`src/rtl/vga_pkg.sv`:
```
// Shared VGA 640x480@60 timing defaults and coordinate type for all renderers.
package vga_pkg;

  typedef logic [9:0] coord_t;

  localparam int unsigned H_VISIBLE = 640;
  localparam int unsigned H_FRONT   = 16;
  localparam int unsigned H_SYNC    = 96;
  localparam int unsigned H_BACK    = 48;
  localparam int unsigned V_VISIBLE = 480;
  localparam int unsigned V_FRONT   = 10;
  localparam int unsigned V_SYNC    = 2;
  localparam int unsigned V_BACK    = 33;

  localparam int unsigned H_TOTAL = H_VISIBLE + H_FRONT + H_SYNC + H_BACK;
  localparam int unsigned V_TOTAL = V_VISIBLE + V_FRONT + V_SYNC + V_BACK;

  // Sync windows are half-open: [START, END).
  localparam int unsigned H_SYNC_START = H_VISIBLE + H_FRONT;
  localparam int unsigned H_SYNC_END   = H_SYNC_START + H_SYNC;
  localparam int unsigned V_SYNC_START = V_VISIBLE + V_FRONT;
  localparam int unsigned V_SYNC_END   = V_SYNC_START + V_SYNC;

  function automatic logic in_range(coord_t v, int unsigned lo, int unsigned hi);
    return (32'(v) >= lo) && (32'(v) < hi);
  endfunction

endpackage

```
`src/rtl/vga_axis_counter.sv`:
```
// Wrapping scan counter for one axis; resets to MAX so the first increment lands on 0.
module vga_axis_counter
  import vga_pkg::*;
#(
  parameter int unsigned MAX = 799
) (
  input  logic   vga_clk,
  input  logic   reset_n,
  input  logic   inc,
  output coord_t cnt,
  output coord_t next_cnt,
  output logic   wrap
);

  localparam coord_t MaxVal = coord_t'(MAX);

  coord_t cnt_q;

  assign cnt  = cnt_q;
  assign wrap = inc && (cnt_q == MaxVal);

  always_comb begin
    next_cnt = cnt_q;
    if (wrap) begin
      next_cnt = '0;
    end else if (inc) begin
      next_cnt = cnt_q + coord_t'(1);
    end
  end

  always_ff @(posedge vga_clk or negedge reset_n) begin
    if (!reset_n) begin
      cnt_q <= MaxVal;
    end else begin
      cnt_q <= next_cnt;
    end
  end

endmodule

```
`src/rtl/vga_timing_gen.sv`:
```
// 640x480@60 VGA timing generator; all outputs registered from the next counter value.
// Optional VGA_SYNC_DELAY_EN adds one register stage on hs/vs only.
module vga_timing_gen
  import vga_pkg::*;
#(
  parameter int unsigned H_VISIBLE   = vga_pkg::H_VISIBLE,
  parameter int unsigned H_FRONT     = vga_pkg::H_FRONT,
  parameter int unsigned H_SYNC      = vga_pkg::H_SYNC,
  parameter int unsigned H_BACK      = vga_pkg::H_BACK,
  parameter int unsigned V_VISIBLE   = vga_pkg::V_VISIBLE,
  parameter int unsigned V_FRONT     = vga_pkg::V_FRONT,
  parameter int unsigned V_SYNC      = vga_pkg::V_SYNC,
  parameter int unsigned V_BACK      = vga_pkg::V_BACK,
  parameter int unsigned FRAME_CNT_W = 16
) (
  input  logic                   vga_clk,
  input  logic                   reset_n,
  output coord_t                 DrawX,
  output coord_t                 DrawY,
  output logic                   blank,
  output logic                   hs,
  output logic                   vs,
  output logic                   line_start,
  output logic                   frame_start,
  output logic [FRAME_CNT_W-1:0] frame_count
);

  localparam int unsigned HTotal     = H_VISIBLE + H_FRONT + H_SYNC + H_BACK;
  localparam int unsigned VTotal     = V_VISIBLE + V_FRONT + V_SYNC + V_BACK;
  localparam int unsigned HSyncStart = H_VISIBLE + H_FRONT;
  localparam int unsigned HSyncEnd   = HSyncStart + H_SYNC;
  localparam int unsigned VSyncStart = V_VISIBLE + V_FRONT;
  localparam int unsigned VSyncEnd   = VSyncStart + V_SYNC;

  coord_t hc, hc_next, vc, vc_next;
  logic   h_wrap, v_wrap;

  vga_axis_counter #(
    .MAX(HTotal - 1)
  ) u_hcnt (
    .vga_clk (vga_clk),
    .reset_n (reset_n),
    .inc     (1'b1),
    .cnt     (hc),
    .next_cnt(hc_next),
    .wrap    (h_wrap)
  );

  vga_axis_counter #(
    .MAX(VTotal - 1)
  ) u_vcnt (
    .vga_clk (vga_clk),
    .reset_n (reset_n),
    .inc     (h_wrap),
    .cnt     (vc),
    .next_cnt(vc_next),
    .wrap    (v_wrap)
  );

  logic                   blank_d, hs_d, vs_d;
  logic                   blank_q, hs_q, vs_q, line_start_q, frame_start_q;
  logic [FRAME_CNT_W-1:0] frame_count_q;

  // h_wrap/v_wrap mean the next position is column 0 / pixel (0,0).
  always_comb begin
    blank_d = (32'(hc_next) < H_VISIBLE) && (32'(vc_next) < V_VISIBLE);
    hs_d    = !in_range(hc_next, HSyncStart, HSyncEnd);
    vs_d    = !in_range(vc_next, VSyncStart, VSyncEnd);
  end

  always_ff @(posedge vga_clk or negedge reset_n) begin
    if (!reset_n) begin
      blank_q       <= 1'b0;
      hs_q          <= 1'b1;
      vs_q          <= 1'b1;
      line_start_q  <= 1'b0;
      frame_start_q <= 1'b0;
      frame_count_q <= '1;
    end else begin
      blank_q       <= blank_d;
      hs_q          <= hs_d;
      vs_q          <= vs_d;
      line_start_q  <= h_wrap;
      frame_start_q <= v_wrap;
      if (v_wrap) begin
        frame_count_q <= frame_count_q + FRAME_CNT_W'(1);
      end
    end
  end

  assign DrawX       = hc;
  assign DrawY       = vc;
  assign blank       = blank_q;
  assign line_start  = line_start_q;
  assign frame_start = frame_start_q;
  assign frame_count = frame_count_q;

`ifdef VGA_SYNC_DELAY_EN
  logic hs_dly_q, vs_dly_q;

  always_ff @(posedge vga_clk or negedge reset_n) begin
    if (!reset_n) begin
      hs_dly_q <= 1'b1;
      vs_dly_q <= 1'b1;
    end else begin
      hs_dly_q <= hs_q;
      vs_dly_q <= vs_q;
    end
  end

  assign hs = hs_dly_q;
  assign vs = vs_dly_q;
`else
  assign hs = hs_q;
  assign vs = vs_q;
`endif

endmodule

```
`config.mk`:
```
export PLATFORM = ihp-sg13g2
export DESIGN_NAME = vga_timing_gen
export DESIGN_NICKNAME = d
export VERILOG_FILES = /design/src/rtl/vga_pkg.sv /design/src/rtl/vga_axis_counter.sv /design/src/rtl/vga_timing_gen.sv
export SDC_FILE = /design/constraint.sdc
export NUM_CORES = 1
export LEC_CHECK = 0
export BUFFER_PORTS_ARGS = -buffer_cell sg13g2_buf_4
export CORE_UTILIZATION = 50
export CTS_BUF_LIST = sg13g2_buf_8
export DETAILED_ROUTE_END_ITERATION = 6
export PLACE_DENSITY = 0.78
export SLEW_MARGIN = 20
export SYNTH_ARGS = -nofsm -noshare
export SYNTH_HDL_FRONTEND = slang
export SYNTH_SLANG_ARGS = --single-unit
```
`constraint.sdc`:
```
create_clock -name vga_clk -period 1.3 [get_ports vga_clk]
set_input_delay 0.065 -clock vga_clk [delete_from_list [all_inputs] [get_ports vga_clk]]
set_output_delay 0.065 -clock vga_clk [all_outputs]
set_load 0.02 [all_outputs]
```
# Yosys cells after proc, flatten, opt, wreduce, memory -nomap -nowiden
# Cells that the tools add are included.
# classes
eq_ne,2
mux,3
n_reduce_logical,6
n_addsub,3
order_cmp,6
# op_table
op,count
$mux W10,3
$add A10 B1 Y10 const B,2
$eq A10 B10 Y1 const B,2
$lt A10 B10 Y1 const B,2
$lt A10 B9 Y1 const B,2
$add A16 B1 Y16 const B,1
$ge A10 B10 Y1 const B,1
$ge A10 B9 Y1 const B,1
$logic_and A1 B1 Y1,4
$logic_not A1 Y1,2
# totals
output_inout_bits,41
elab_cells,28
regBits,41
inputBits,2

# Depth between registers and ports, before layout
# Gate-level depths: netlist (run 1).
# depth
depth_word,6
depth_mapped,7
ltp_nobuf,5

# Modules after synthesis
# Synthesis (run 1) repeated with hierarchy kept, for this count alone.
# unflattened
hier_cells,202
area_unflattened_um2,3556.2
# modules_own_cells
mod,n_inst,area_per_inst_um2,seq_area_each_um2,cells_per_inst
vga_timing_gen,1,1667.4,1028.8,88
vga_axis_counter at u_hcnt,1,1001.5,489.9,64
vga_axis_counter at u_vcnt,1,887.2,489.9,50

# Worst setup path after synthesis (run 1)
# No wires, ideal clock.
# synth_timing
path_kind,reg2reg
from,reg u_hcnt.cnt_q[6] (netlist: u_hcnt.cnt[6])
to,reg frame_count_q[15] (netlist: frame_count[15])
n_path_buf,2
required_ps,1172
period_less_slack_ps,1358
setup_slack_ps,-58
stages_incl_launch_ff,8
arrival_ps,1230
setup_ps,128
path_cell_list,dfrbpq_1 -> buf_8 -> or4_1 -> nor4_2 -> nand3_1 -> buf_4 -> nor4_2 -> xnor2_1
# synth_between
elab_chain_cells,2
# synth_lines
item,line,rtl
start: declaration,vga_axis_counter.sv:17,coord_t cnt_q;
start signal: assignment,vga_axis_counter.sv:33,cnt_q <= MaxVal;
start signal: assignment,vga_axis_counter.sv:35,cnt_q <= next_cnt;
$eq A10 B10 Y1,vga_axis_counter.sv:20,assign wrap = inc && (cnt_q == MaxVal);
$logic_and A1 B1 Y1,vga_axis_counter.sv:20,
end signal: assignment,vga_timing_gen.sv:86,frame_count_q <= frame_count_q + FRAME_CNT_W'(1);
end: declaration,vga_timing_gen.sv:62,logic [FRAME_CNT_W-1:0] frame_count_q;
# Every way passes these cells.
# A chain may end at the register's enable or synchronous reset.

# Worst setup path in the final report (run 1)
# layout_timing
from,reg u_hcnt.cnt_q[7] (netlist: u_hcnt.cnt[7])
to,reg vs_q (netlist: vs)
# layout_between
elab_chain_cells,6
word_cells_on_any_way,8
classes_between,2 x order compare; 1 x eq/ne; 2 x mux; 3 x reduce/logical
# layout_lines
item,line,rtl
$eq A10 B10 Y1 *,vga_axis_counter.sv:20,
$mux W10 or $logic_and A1 B1 Y1 (tied branches),"vga_axis_counter.sv:26, vga_axis_counter.sv:20",
$mux W10 *,vga_axis_counter.sv:24,if (wrap) begin
$ge A10 B9 Y1 or $lt A10 B9 Y1 (tied branches),vga_pkg.sv:25,return (32'(v) >= lo) && (32'(v) < hi);
$logic_and A1 B1 Y1 *,vga_pkg.sv:25,
$logic_not A1 Y1 *,vga_timing_gen.sv:68,"vs_d = !in_range(vc_next, VSyncStart, VSyncEnd);"
end signal: assignment,vga_timing_gen.sv:82,vs_q <= vs_d;
end: declaration,vga_timing_gen.sv:61,"logic blank_q, hs_q, vs_q, line_start_q, frame_start_q;"
# Mark *: on every way between the ends. The rest lies on a longest branch, timed or not.

==> metrics.md, run 1 <==
| Metric | Value |
|---|---|
| Run status | completed |
| Synthesized-area fraction occupied by ao, oa, aoi and oai cells | roughly 6.6% |
| IO Count | 43 |
| Library cells used by synthesis | 29 |
| Start-to-end type of the worst setup path | reg -> reg |
| Post-Route Hold Slack | between 100 and 150 ps |
| HPWL after detailed placement | 4770 um |
| Htree depth | 3 |
| Latest clock arrival within the worst-skew pair | 170 ps |
| Detailed-routing iteration count for the pre-antenna-repair pass | 4 |
| Post-Synthesis Net Count | just under 200 |
| Cell count after synthesis | between 150 and 200 |
| Final number of setup-violating endpoints | 0 |
| Worst endpoint data arrival time | approximately 1300 ps |
| Netlist area before placement | about 3600 um^2 |
| Wire length reported by the detailed router | around 6300 um |
| Vias after detailed routing | between 1,500 and 2,000 |
| Final Total Pwr | about 2500 uW |
| # DRC | 0 |
| Power density normalized to cell area | approximately 530 nW/um^2 |
| Yosys reg bits | between 40 and 50 |
| Overall die area | approximately 14,000 um^2 |
| Number of antenna violations at the first check in global routing | 0 |
| Standard-cell rows | 21 |
| Count of buffers inserted at the top-level ports | 42 |
| Net switching power figure | between 300 and 400 uW |
| Final setup TNS | 0 ps |
| Basic-gate share of the synthesized area counting and, or, nand and nor cells | between 20% and 30% |
| Cell types with the largest area share after synthesis | dfrbpq_1, xnor2_1, inv_1 |
| Combinational family with the most area after synthesis | simple AND/OR/NAND/NOR gates |
| Mux cell area share after synthesis | less than 1% |
| Total count of hold-check failures in the final report | 0 |
| Vias in the first global route | 1,568 |
| Wire length of the first global-routing pass | approximately 9700 um |
| DRC marker count from the first detailed-route iteration | between 100 and 150 |
| Number of warnings reported in the yosys synthesis log | 1 |
| Maximum operating frequency | about 0.8 GHz |
| Worst-Margin Slew | about 250 ps |
| Post-route minimum period | 1260 ps |
| Worst Path Max Fanout | 7 |
| Switching part of the total power | between 10 and 15% |
| Unrepaired setup endpoints after global routing | yes |
| CTS tree | built |
| Die width | between 100 and 150 um |
| Internal Power | ~2100 uW |
| Final worst clock skew | 2.06 ps |
| Core area | 6670 um^2 |
| Remaining Overflow, GRT | 0 |
| Initial Utilization | a little over half |
| Part of the Yosys area used for sequential elements | between 50% and 60% |
| Sinks on the clock net | 41 |
| Avg Vias per Cell | 5.49 |
| Total leakage power | around 0.16 uW |
| Maximum count of clock buffers along a single path | 2 |
| Rel. slew slack | about 90% |
| Well-tap cell count | 0 |
| Clock share of power | 35.0% |
| Proportion of power drawn by combinational gates | 0.8% |
| Clk pin slew, worst setup/hold paths | about 30 ps |
| Share of the synthesized netlist area taken by xor and xnor gates | roughly a tenth |
| Sequential share of power | about 64% |
| Die Span Y | between 100 and 150 um |
| Final slew viol count | 0 |
| Worst setup EP type | register |
| Crit start category | register |
| WP data required | 1360 ps |
| CTS root buffer | buf_8 |
| Synth-to-layout area growth | 29.8% |
| Fraction of layout instances using a drive strength above 1 | 22.6% |
| Proportion of netlist area held by the largest area contributor | 56.4% |
| Number of diodes | 0 |
| Maximum capacitance violations | 0 |
| Number of max-fanout violations in the final report | 0 |
| Syn avg cell area | about 18 um^2 |
| Routability congestion estimate | ~0.47 |
| Pin count of the biggest net entering global routing | 9 |
| Period Utilization, post-route | 96.6% |
| Nets | 280 |
| Hold Crit Class | in -> async |
| Top cell type by total area after synthesis | dfrbpq_1 |
| Maximum VDD drop | about 3.6 mV |
| Global routing usage summed across all routing layers | under 10% |
| Number of CTS-inserted buffers | 9 |
| Number of antenna-violating nets in the routed design | 0 |
| Average routed wire per standard cell | 22.2 um |
[kinds of logic after synthesis]
group                     Yosys count
AOI/OAI and AO/OA                  24
xor gates and xnor gates           23
buffers and inverters              36
DFF                                41
muxes                               1
and+or+nand+nor                    72
[through the flow]
stage | setup WS [ps] | utilization [%] | instances | instance area [um^2]
after global routing | -32.4 | 69.4 | 283 | 4620
after global placement | 72.5 | 64.7 | 262 | 4320
after detailed placement | 18.5 | 64.7 | 262 | 4320
after floorplan | 5.97 | - | 197 | 3580
after CTS | 7.65 | 68.5 | 278 | 4570
final | 44.0 | 69.4 | 283 | 4620
[timing repair]
action / 4_1_cts / 5_1_grt
gates resized for setup: 0 / 4
setup endpoints to repair: 0 / 16
setup buffers: 0 / 5
hold buffers: 0 / 0
[path summary, 6_finish.rpt]
path / startpoint / end / slack, ps / depth (start not counted)
setup / recovery: u_hcnt.cnt[7] / vs / 40 / 7
hold / removal: reset_n / frame_count[4] / 100 / 1
setup reg to reg: u_hcnt.cnt[7] / vs / 40 / 7
hold reg to reg: frame_count[4] / frame_count[4] / 280 / 1
max in group asynchronous: reset_n / u_hcnt.cnt[2] / 760 / 3
min in group vga_clk: frame_count[4] / frame_count[4] / 280 / 1
[final cells by class]
type	instances	area (um^2)
flip-flops and latches	41	2010
inverters	30	163
clock buffers	9	212
fillers	325	2040
repair buffers	76	882
clock inverters	7	38.1
multi-input cells	120	1320
[registers in the layout (all words and copies together), names as in the netlist]
signal,count
hs,1
frame_count,16
frame_start,1
u_vcnt.cnt,10
line_start,1
vs,1
u_hcnt.cnt,10
blank,1
[cell usage in the layout, fill, tap and decap left out, types with 5 or more instances in the layout]
master	instances
nand2_1	16
o21ai_1	15
nor4_1	8
buf_4	43
dfrbpq_1	38
buf_1	31
inv_1	37
and3_1	5
nand3_1	9
buf_8	10
xnor2_1	21
nor2_1	11
[metal layers]
layer   GRT usage, %  vias to the layer above  wire length [um]
Metal4             0                        0               123
Metal2          16.3                      677              3440
Metal5             0                        -                 0
Metal3          9.27                       28              2720
Metal1             -                      848                 -
[Yosys cell counts, drive strengths merged]
library cell,n
nand2,16
nor2,11
nand4,1
and3,5
nand3,9
or3,1
and4,2
inv,30
buf,6
a21oi,4
or2,2
or4,2
and2,2
a22oi,1
a21o,4
o21ai,15
nor3,6
xnor2,21
dfrbpq,41
xor2,2
nand3b,1
nand2b,3
mux2,1
nor4,11
[power by group through the flow]
stage	logic (uW)	clock network, uW	registers, uW
CTS	21.4	877	1590
global placement	20.9	0	1600
floorplan	0.0191	0	1600
global route	23.1	933	1590
finish	20.9	864	1590
detailed placement	21.3	0	1600
[worst max-delay path, cell delays in order (launching register included)]
cell and delay [ps]:
dfrbpq_2 180, or4_1 220, nor4_2 120, buf_2 150, buf_8 100, nand3_1 130
xnor2_1 110, and4_1 140
Note: power is estimated with default switching activity, not from simulation.
==> inputs of run 2 (changes only) <==
Settings changed: CELL_PAD_IN_SITES_DETAIL_PLACEMENT set to 0, CELL_PAD_IN_SITES_GLOBAL_PLACEMENT set to 1, CORE_ASPECT_RATIO set to 0.5, CORE_UTILIZATION 50 to 41, CTS_CLUSTER_DIAMETER set to 100, PLACE_DENSITY 0.78 to unset, PLACE_DENSITY_LB_ADDON set to 0.1.
==> run 2 against run 1 <==
  * Total power shrank 0.27%
  * First-iteration DRC count grew 7.7%
  * Register-to-register slack lost 40 ps
  * Clock power shrank 0.9%
  * Maximum frequency shrank 3.2%
  * Clock-buffer cell count is the same
  * Global-route usage shrank 0.76 points
  * Worst setup slack lost 42 ps
  * Die area grew 18%
  * Sequential power is essentially flat
  * Critical path depth is the same
  * Highest routed layer unchanged
==> metrics.md, run 2 (synthesis gave the netlist of run 1 again) <==
| Metric | Value |
|---|---|
| Crit start category | register |
| Maximum count of clock buffers along a single path | 2 |
| Overall die area | ~17,000 um^2 |
| Net switching power figure | 348 uW |
| WP data required | roughly 1300 ps |
| Clk pin slew, worst setup/hold paths | 30 ps |
| Final slew viol count | 0 |
| Rel. slew slack | 90.1% |
| Start-to-end type of the worst setup path | reg -> reg |
| Synth-to-layout area growth | 33.7% |
| Global routing usage summed across all routing layers | roughly 5.4% |
| Fillcell total | between 400 and 500 |
| Count of buffers inserted at the top-level ports | 42 |
| Vias in the first global route | 1,680 |
| Reg2Reg Depth | 7 |
| Total count of hold-check failures in the final report | 0 |
| Fraction of layout instances using a drive strength above 1 | between 20% and 30% |
| Switching part of the total power | about 14% |
| Post-Place Cell Area | 4400 um^2 |
| Avg Vias per Cell | roughly 5.5 |
| DRC marker count from the first detailed-route iteration | approximately 130 |
| Final worst clock skew | 3.77 ps |
| Nets | between 200 and 300 |
| Number of antenna violations at the first check in global routing | 0 |
| Area used by sequential logic in the layout | between 2000 and 2500 um^2 |
| Period Utilization, post-route | ~100% |
| Die Span Y | 101 um |
| Htree depth | 3 |
| Critical Path Most Common Cell | buf_8 |
| HPWL after detailed placement | between 4000 and 5000 um |
| Number of max-fanout violations in the final report | 0 |
| Number of CTS-inserted buffers | 9 |
| Remaining Overflow, GRT | 0 |
| Maximum capacitance violations | 0 |
| Post-cts hold buffer count | 0 |
| Total leakage power | 0.264 uW |
| Most frequent cells in the layout | buf_4, buf_1, dfrbpq_1, inv_1, xnor2_1 |
| Worst R2R Setup Slack | 2 ps |
| Sinks on the clock net | between 40 and 50 |
| CP startpoint | u_hcnt.cnt[6] |
| CTS tree | built |
| Largest register FFs | 16 |
| Number of antenna-violating nets in the routed design | 0 |
| Routability congestion estimate | between 0.4 and 0.5 |
| Final number of setup-violating endpoints | 0 |
| Proportion of power drawn by combinational gates | 0.9% |
| Critical register-to-register path startpoint | u_hcnt.cnt[6] |
| Die width | between 150 and 200 um |
| Power density normalized to cell area | ~520 nW/um^2 |
| Pin count of the biggest net entering global routing | 9 |
| Post-route minimum period | 1300 ps |
| Initial Utilization | between 40% and 50% |
| Worst endpoint data arrival time | ~1300 ps |
| Slowest stage delay, CP | between 200 and 250 ps |
| Maximum operating frequency | around 0.77 GHz |
| Metal3 Wirelength | just under 3000 um |
| Leading cell type in the layout, fill and taps excluded | buf_4 |
| Combined area of the multi-input logic cells | about 1300 um^2 |
| Number of buffers and inverters on the critical path | 2 |
| Average routed wire per standard cell | roughly 22 um |
| Internal Power | 2120 uW |
| Count of placed standard cells including taps | between 200 and 300 |
| Capture instance of the worst register-to-register path | frame_count[13] |
| Well-tap cell count | 0 |
| Standard-cell rows | 17 |
| IO Count | 43 |
| Logic depth of the worst path, buffers included | 7 |
| Gate family responsible for the most delay along the worst path | simple AND/OR/NAND/NOR gates |
| Critical-path top delay cell | or4_1 |
| Maximum VDD drop | 6.94 mV |
| Filler-free cell count of the finished design | roughly 300 |
| Detailed-routing iteration count for the pre-antenna-repair pass | 4 |
| Wire length reported by the detailed router | 6420 um |
| Core area | about 8500 um^2 |
| Number of diodes | 0 |
| Run status | completed |
| Worst Path Max Fanout | 8 |
| Vias after detailed routing | about 1,600 |
| Hold Crit Class | in -> async |
| WL Metal2 | between 3000 and 4000 um |
| Clock share of power | between 30% and 40% |
| Cell Chain, Critical Path | or4_1 > nor4_2 > buf_8 > nand3_1 > buf_8 > nor3_2 > xnor2_1 |
| Latest clock arrival within the worst-skew pair | approximately 170 ps |
| Worst-Margin Slew | roughly 250 ps |
| CTS root buffer | buf_8 |
| Sequential share of power | roughly 64% |
| Worst setup EP type | register |
| Unrepaired setup endpoints after global routing | yes |
| Wire length of the first global-routing pass | ~10,000 um |
| # DRC | 0 |
| Summed area of non-filler cells in the final layout | roughly 4800 um^2 |
| Metal4 WL | approximately 37 um |
-- run 2: changes by cell type in the layout (fill, tap and decap cells not counted), sizes merged --
cell / before / now
buf: 85 / 98
-- run 2: worst max path at each step --
stage / endpoint / slack [ps]
6_report: frame_count[13] / 2
5_1_grt: frame_count[13] / -70
4_1_cts: frame_count[15] / 0.7
3_5_place_dp: frame_count[15] / 10
3_3_place_gp: frame_count[15] / 40
2_1_floorplan: u_vcnt.cnt[8] / 6
-- run 2: routing by layer --
layer / global-route usage (%) / vias up / part of all wire [%]
Metal5: 0 / - / 0
Metal4: 0 / 0 / 0.58
Metal3: 8.88 / 16 / 45
Metal2: 13.3 / 723 / 54
Metal1: - / 881 / -
-- run 2: power by group through the flow --
stage	Combinational [uW]	Sequential [uW]	Clock (uW)
final	22.4	1590	856
after global routing	25.4	1590	926
after CTS	23.5	1590	875
after detailed placement	23.6	1600	0
after global placement	22.7	1600	0
after floorplan	0.0191	1600	0
-- run 2: worst register-to-register path, stage by stage (launching register included) --
cell and delay [ps]:
dfrbpq_2 190, or4_1 230, nor4_2 170, buf_8 130, nand3_1 120, buf_8 130, nor3_2 100, xnor2_1 110
-- run 2: cell type report --
cell class	instances	share of cell area (%)
repair buffers	89	21.1
clock inverters	7	0.800
multi-input cells	120	27.9
clock buffers	9	4.46
flip-flops and latches	41	42.3
inverters	30	3.43
-- run 2: metrics by stage --
stage / setup WS [ps] / total power (uW) / utilization (%) / TNS [ps] / hold WS, ps
after floorplan: 5.97 / 1600 / - / 0 / 162
after global placement: 36.3 / 1620 / 52.1 / 0 / 267
after detailed placement: 14.1 / 1620 / 52.1 / 0 / 271
after CTS: 0.731 / 2490 / 55.9 / 0 / 87.2
after global routing: -74.4 / 2540 / 56.4 / -627 / 83.8
final: 1.98 / 2470 / 56.4 / 0 / 91.5
-- run 2: what timing repair did --
| item | 4_1_cts | 5_1_grt |
|---|---|---|
| setup endpoints to repair | 2 | 17 |
| setup buffers | 9 | 4 |
| resized for setup | 1 | 5 |
| pin swaps | 3 | 8 |
| gates cloned | 0 | 0 |
